==> src/rtl/button_repeat_conditioner_if.sv <==
// Button bundle between the raw board inputs and the conditioned outputs
// consumed by the function selector and step logic.
interface button_repeat_conditioner_if #(
  parameter int N_BTN = 5
);
  logic [N_BTN-1:0] Bt_raw;
  logic [N_BTN-1:0] Bt_level;
  logic [N_BTN-1:0] Bt_press;
  logic [N_BTN-1:0] Bt_release;
  logic [N_BTN-1:0] Bt_held;

  modport master (
    output Bt_raw,
    input  Bt_level, Bt_press, Bt_release, Bt_held
  );

  modport slave (
    input  Bt_raw,
    output Bt_level, Bt_press, Bt_release, Bt_held
  );
endinterface

==> src/rtl/button_repeat_conditioner.sv <==
// Per-button synchroniser, debouncer and IDLE/HOLD/REPEAT auto-repeat FSM.
// Buttons are independent; all outputs are registered or decoded from registered state.
module button_repeat_conditioner #(
  parameter int               N_BTN         = 5,
  parameter int               SYNC_STAGES   = 2,
  parameter int               DEB_CYCLES    = 1_000_000,
  parameter int               HOLD_CYCLES   = 50_000_000,
  parameter int               REPEAT_CYCLES = 10_000_000,
  parameter logic [N_BTN-1:0] REPEAT_MASK   = 5'b01111
) (
  input  logic                          sysclk,
  input  logic                          Reset_n,
  button_repeat_conditioner_if.slave    bt
);

  localparam int DEB_W  = $clog2(DEB_CYCLES);
  localparam int HOLD_W = $clog2(HOLD_CYCLES);
  localparam int REP_W  = $clog2(REPEAT_CYCLES);

  localparam logic [DEB_W-1:0]  DEB_LAST  = DEB_W'(DEB_CYCLES - 1);
  localparam logic [HOLD_W-1:0] HOLD_LAST = HOLD_W'(HOLD_CYCLES - 1);
  localparam logic [REP_W-1:0]  REP_LAST  = REP_W'(REPEAT_CYCLES - 1);

  localparam logic [1:0] ST_IDLE   = 2'd0;
  localparam logic [1:0] ST_HOLD   = 2'd1;
  localparam logic [1:0] ST_REPEAT = 2'd2;

  logic [SYNC_STAGES-1:0] sync_q   [N_BTN];
  logic [DEB_W-1:0]       deb_cnt  [N_BTN];
  logic [HOLD_W-1:0]      hold_cnt [N_BTN];
  logic [REP_W-1:0]       rep_cnt  [N_BTN];
  logic [1:0]             state_q  [N_BTN];

  logic [N_BTN-1:0] level_q;
  logic [N_BTN-1:0] press_q;
  logic [N_BTN-1:0] release_q;

  logic [N_BTN-1:0] s_vec;
  logic [N_BTN-1:0] deb_done;
  logic [N_BTN-1:0] rise;
  logic [N_BTN-1:0] fall;
  logic [N_BTN-1:0] held_vec;

  // NOTE: every output of always_comb is given a default first so no path leaves it unassigned (no latch).
  always_comb begin
    s_vec    = '0;
    deb_done = '0;
    held_vec = '0;
    for (int i = 0; i < N_BTN; i++) begin
      s_vec[i]    = sync_q[i][SYNC_STAGES-1];
      deb_done[i] = (s_vec[i] != level_q[i]) && (deb_cnt[i] == DEB_LAST);
      held_vec[i] = (state_q[i] == ST_REPEAT);
    end
  end

  // A debounced toggle is a rise or a fall depending on the current level.
  assign rise = deb_done & ~level_q;
  assign fall = deb_done &  level_q;

  // NOTE: sequential state uses non-blocking assignments so every flop samples pre-edge values.
  always_ff @(posedge sysclk or negedge Reset_n) begin
    if (!Reset_n) begin
      // NOTE: the per-button arrays are plain registers, not RAM, so each element is reset explicitly.
      for (int i = 0; i < N_BTN; i++) begin
        sync_q[i]   <= '0;
        deb_cnt[i]  <= '0;
        hold_cnt[i] <= '0;
        rep_cnt[i]  <= '0;
        state_q[i]  <= ST_IDLE;
      end
      level_q   <= '0;
      press_q   <= '0;
      release_q <= '0;
    end else begin
      press_q   <= '0;
      release_q <= '0;
      for (int i = 0; i < N_BTN; i++) begin
        sync_q[i] <= {sync_q[i][SYNC_STAGES-2:0], bt.Bt_raw[i]};

        if (s_vec[i] == level_q[i]) begin
          deb_cnt[i] <= '0;
        end else if (deb_done[i]) begin
          deb_cnt[i] <= '0;
          level_q[i] <= ~level_q[i];
        end else begin
          deb_cnt[i] <= deb_cnt[i] + 1'b1;
        end

        // A fall pre-empts any repeat that would fire in the same cycle.
        if (fall[i]) begin
          release_q[i] <= 1'b1;
          state_q[i]   <= ST_IDLE;
          hold_cnt[i]  <= '0;
          rep_cnt[i]   <= '0;
        end else begin
          case (state_q[i])
            ST_IDLE: begin
              if (rise[i]) begin
                press_q[i]  <= 1'b1;
                state_q[i]  <= ST_HOLD;
                hold_cnt[i] <= '0;
              end
            end
            ST_HOLD: begin
              if (hold_cnt[i] == HOLD_LAST) begin
                if (REPEAT_MASK[i]) begin
                  press_q[i] <= 1'b1;
                  state_q[i] <= ST_REPEAT;
                  rep_cnt[i] <= '0;
                end
              end else begin
                hold_cnt[i] <= hold_cnt[i] + 1'b1;
              end
            end
            ST_REPEAT: begin
              if (rep_cnt[i] == REP_LAST) begin
                press_q[i] <= 1'b1;
                rep_cnt[i] <= '0;
              end else begin
                rep_cnt[i] <= rep_cnt[i] + 1'b1;
              end
            end
            default: state_q[i] <= ST_IDLE;
          endcase
        end
      end
    end
  end

  assign bt.Bt_level   = level_q;
  assign bt.Bt_press   = press_q;
  assign bt.Bt_release = release_q;
  assign bt.Bt_held    = held_vec;

endmodule
==> src/flat_wrapper.sv <==
// flat-port wrapper written by rule: the top's interface ports become plain ports
module button_repeat_conditioner_flat 
#(
  parameter int               N_BTN         = 5,
  parameter int               SYNC_STAGES   = 2,
  parameter int               DEB_CYCLES    = 1_000_000,
  parameter int               HOLD_CYCLES   = 50_000_000,
  parameter int               REPEAT_CYCLES = 10_000_000,
  parameter logic [N_BTN-1:0] REPEAT_MASK   = 5'b01111
)
  (sysclk, Reset_n, bt_Bt_raw, bt_Bt_level, bt_Bt_press, bt_Bt_release, bt_Bt_held);
  button_repeat_conditioner_if #(.N_BTN(N_BTN)) bt_i ();
  input  logic sysclk;
  input  logic Reset_n;
  input wire logic [$bits(bt_i.Bt_raw)-1:0] bt_Bt_raw;
  output wire logic [$bits(bt_i.Bt_level)-1:0] bt_Bt_level;
  output wire logic [$bits(bt_i.Bt_press)-1:0] bt_Bt_press;
  output wire logic [$bits(bt_i.Bt_release)-1:0] bt_Bt_release;
  output wire logic [$bits(bt_i.Bt_held)-1:0] bt_Bt_held;
  assign bt_i.Bt_raw = bt_Bt_raw;
  assign bt_Bt_level = bt_i.Bt_level;
  assign bt_Bt_press = bt_i.Bt_press;
  assign bt_Bt_release = bt_i.Bt_release;
  assign bt_Bt_held = bt_i.Bt_held;
  button_repeat_conditioner #(.N_BTN(N_BTN), .SYNC_STAGES(SYNC_STAGES), .DEB_CYCLES(DEB_CYCLES), .HOLD_CYCLES(HOLD_CYCLES), .REPEAT_CYCLES(REPEAT_CYCLES), .REPEAT_MASK(REPEAT_MASK)) u_core (.sysclk(sysclk), .Reset_n(Reset_n), .bt(bt_i));
endmodule
==> config.mk <==
export PLATFORM = ihp-sg13g2
export DESIGN_NAME = button_repeat_conditioner_flat
export DESIGN_NICKNAME = d
export VERILOG_FILES = /design/src/rtl/button_repeat_conditioner_if.sv /design/src/rtl/button_repeat_conditioner.sv /design/src/flat_wrapper.sv
export SDC_FILE = /design/constraint.sdc
export NUM_CORES = 1
export LEC_CHECK = 0
export BUFFER_PORTS_ARGS = -buffer_cell sg13g2_buf_1
export CAP_MARGIN = 20
export CORE_MARGIN = 25
export CORE_UTILIZATION = 43
export DETAILED_ROUTE_END_ITERATION = 10
export GPL_TIMING_DRIVEN = 0
export PLACE_DENSITY = 0.68
export SLEW_MARGIN = 5
export SYNTH_ARGS = -nofsm -noshare
export SYNTH_HDL_FRONTEND = slang
export SYNTH_SLANG_ARGS = --single-unit
==> constraint.sdc <==
create_clock -name sysclk -period 2.1 [get_ports sysclk]
set_input_delay 0.21 -clock sysclk [delete_from_list [all_inputs] [get_ports sysclk]]
set_output_delay 0.21 -clock sysclk [all_outputs]
set_load 0.1 [all_outputs]
==> flow_summary_export.csv <==
group,metric,value,unit
status,outcome,"completed",
floorplan,dieArea,108800,sq um
floorplan,io_pins,27,
setup_path,worst_ep_arrival_time,2.10,ns
setup_path,worst_ep_required_time,2.25,ns
detailed_routing,wl_per_cell,23.25,um
sta,max_freq,514.4,MHz
detailed_routing,drt_iter0_markers,708,
sta,finClkSkew,0.009690,ns
power_and_ir_drop,peakVddDrop,0.006328,V
floorplan,start_util,43.74,%
cells_and_area,antenna_cells,0,
synthesis,synth_cell_types,33,
floorplan,die_x,329.8,um
setup_path,worst-path-max-fanout,8,
sta,tightest_slew,0.4667,ns
run,maxCapViolCount,0,
detailed_routing,first_pass_iters,5,
placed_design,dp_slack,-0.01047,ns
setup_path,crit_path_end_kind,"flip-flop",
synthesis,synth_area_leaders,"dfrbpq_1, nor2_1, buf_1",
synthesis,syn-num-nets,2108,
synthesis,syn_inst,2101,
detailed_routing,wl_metal4,1141,um
cells_and_area,fillers,4385,
sta,drv_slew,0,
floorplan,taps,0,
clock_tree,cts_tree,"done",
grt,grt-ovfl-total,0,
sta,layout_setup_ws,0.1560,ns
setup_path,r2r_end,"u_core.hold_cnt[97]$_DFFE_PN0P_",
detailed_routing,viasPerCell,6.291,
clock_tree,clkTransAtPathRegs,0.03,ns
grt,antenna_found_initial,0,
placed_design,hpwlAfterDp,38970,um
detailed_routing,drc,0,
synthesis,ys_ff_latch,334,
power_and_ir_drop,powerDensity,394.2,nW/um^2
sta,max-slew-margin-rel,81.39,%
setup_path,r2r_cells,13,
synthesis,yosysMostFrequentCell,"dfrbpq_1",
synthesis,synth_comb_area_leader,"simple AND/OR/NAND/NOR gates",
grt,grt_usage,6.508,%
sta,fin_hold_ws,0.1884,ns
cells_and_area,drive_gt1_share,8.826,%
synthesis,synthTopCellsByCount,"dfrbpq_1, nor2_1, buf_1",
detailed_routing,metal2Wirelength,29530,um
sta,hold_viol,0,
grt,grt_max_degree,9,
sta,period_share,92.57,%
sta,setup_viol,0,
min_path,holdPathStages,0,
clock_tree,clock_path_buffers,3,
synthesis,synth_xor_area_share,6.123,%
clock_tree,cts.sinks,334,
detailed_routing,detail-route-antenna-nets,0,
floorplan,die_h,329.8,um
power_and_ir_drop,total_power,0.01473,W
cells_and_area,area_growth,10.96,%
clock_tree,cts_root_buffer,"buf_16",
cells_and_area,layout.nets,2302,
power_and_ir_drop,p_leak,2680,nW
min_path,min-delay-start,"u_core.sync_q[8]$_DFF_PN0_",
sta,drv_fanout,0,
setup_path,reg2reg_slack,0.16,ns
placed_design,dp_cells,2236,
synthesis,synth_top_area_share,48.61,%
cells_and_area,final_cells,2300,
synthesis,synth_mux_area_share,1.725,%
detailed_routing,vias,14469,
synthesis,synth-simple-area-share,26.39,%
grt,grt_pass1_vias,14764,
clock_tree,insertion_delay,0.28,ns
min_path,hp-class,"reg -> reg",
synthesis,avgSynthCellArea,16.02,sq um
synthesis,synth_warnings,1,
setup_path,r2r-start,"u_core.deb_cnt[60]$_DFF_PN0_",
synthesis,ys.flop_type,"dfrbpq_1",
detailed_routing,highest_layer,"Metal5",
sta,period_minus_slack,1.944,ns
detailed_routing,routed_wl,53480,um
setup_path,startpoint_type,"flip-flop",
placed_design,place_congestion,0.4678,
placed_design,io_buffers,25,
synthesis,synth_area,33660,sq um
floorplan,fp-row-count,73,
detailed_routing,wl_metal3,22800,um
sta,rsz0062_at_grt,"false",
min_path,whs_endpoint,"u_core.s_vec[0]$_DFF_PN0_",
synthesis,synth_top_cell_by_area,"dfrbpq_1",
synthesis,synth_compound_area_share,8.133,%
floorplan,fp.coreArea,76950,sq um
setup_path,critical_path_class,"reg -> reg",
grt,grt_pass1_wl,89700,um
sta,fin_tns_setup,0,ns
clock_tree,cts_buffers,51,
synthesis,ys_seq_area_share,48.61,%
clock_tree,htree_levels,3,
[worst max path at each step]
stage	cells after the start	start	endpoint
6_report	13	u_core.deb_cnt[60]$_DFF_PN0_	u_core.hold_cnt[97]$_DFFE_PN0P_
5_1_grt	13	u_core.deb_cnt[66]$_DFF_PN0_	u_core.hold_cnt[97]$_DFFE_PN0P_
4_1_cts	15	u_core.deb_cnt[40]$_DFF_PN0_	u_core.hold_cnt[57]$_DFFE_PN0P_
3_5_place_dp	15	u_core.deb_cnt[40]$_DFF_PN0_	u_core.hold_cnt[57]$_DFFE_PN0P_
3_3_place_gp	1	Reset_n	u_core.rep_cnt[115]$_DFFE_PN0P_
2_1_floorplan	10	u_core.bt.Bt_level[0]$_DFFE_PN0P_	u_core.hold_cnt[106]$_DFFE_PN0P_
[placed cells by master (no fill, tap or decap), types with 26 or more instances in the layout]
cell type	count
a21o_1	47
a21oi_1	98
and2_1	26
and4_1	26
buf_1	301
buf_16	57
buf_2	83
buf_4	30
dfrbpq_1	334
inv_1	81
mux2_1	32
nand2_1	133
nand2b_1	39
nand3_1	99
nand4_1	81
nor2_1	240
nor2b_1	49
nor3_1	66
nor4_1	36
o21ai_1	126
or3_1	45
xnor2_1	77
xor2_1	65
[registers in the layout (all words and copies together), names as in the netlist]
name,cells
u_core.state_q,9
u_core.hold_cnt,104
u_core.bt.Bt_release,5
u_core.rep_cnt,96
u_core.sync_q,5
u_core.s_vec,5
u_core.bt.Bt_level,5
u_core.deb_cnt,100
u_core.bt.Bt_press,5
[through the flow]
step / util (%) / cell area (sq um)
final: 48.54 / 37350
after detailed placement: 45.02 / 34640
after global routing: 48.54 / 37350
after floorplan: - / 33660
after global placement: 43.98 / 33840
after CTS: 48.50 / 37320
[per-layer routing]
layer   track usage, %  vias up
Metal1               -     7655
Metal2           16.59     6590
Metal3           10.04      222
Metal4         0.07091        2
Metal5               0        -
[kinds of logic (layout without fill, tap and decap cells)]
family,Yosys count,in the layout
and+or+nand+nor,944,944
xor gates and xnor gates,142,142
buffers and inverters,369,568
DFF,334,334
other,1,1
muxes,32,32
AOI/OAI and AO/OA,279,279
[power breakdown]
part / total (W) / internal, W / switching [W]
registers: 0.00866 / 0.00864 / 0.0000134
logic: 0.000186 / 0.0000511 / 0.000135
clock network: 0.00588 / 0.00394 / 0.00193
total: 0.0147 / 0.0126 / 0.00208
[area by class of cell]
| type | count | area, sq um | area share [%] |
|---|---|---|---|
| multi-input cells | 1397 | 14280 | 38.22 |
| inverters | 82 | 448.2 | 1.200 |
| repair buffers | 141 | 1087 | 2.910 |
| flip-flops and latches | 334 | 16360 | 43.80 |
| clock buffers | 57 | 2586 | 6.922 |
| plain buffers | 287 | 2580 | 6.907 |
| tie cells | 1 | 7.258 | 0.01943 |
| clock inverters | 1 | 7.258 | 0.01943 |
[worst max-delay path, stage by stage, from the launching register on]
cell      delay [ns]
dfrbpq_1        0.17
buf_2           0.09
and4_1          0.16
buf_4           0.11
nand2_1         0.13
nor4_2          0.18
buf_4           0.14
buf_2           0.13
a21o_1          0.10
buf_4           0.11
buf_8           0.07
buf_2           0.12
nand4_1         0.16
mux2_1          0.16
[timing repair]
| item | 4_1_cts | 5_1_grt |
|---|---|---|
| gates cloned | 0 | 0 |
| setup buffers | 0 | 1 |
| endpoints found under the setup margin | 9 | 29 |
| pin swaps | 0 | 1 |
| hold buffers | 5 | 0 |
| resized for setup | 2 | 7 |
| hold endpoints to repair | 5 | 0 |
Power figures use the tool's default switching activity.
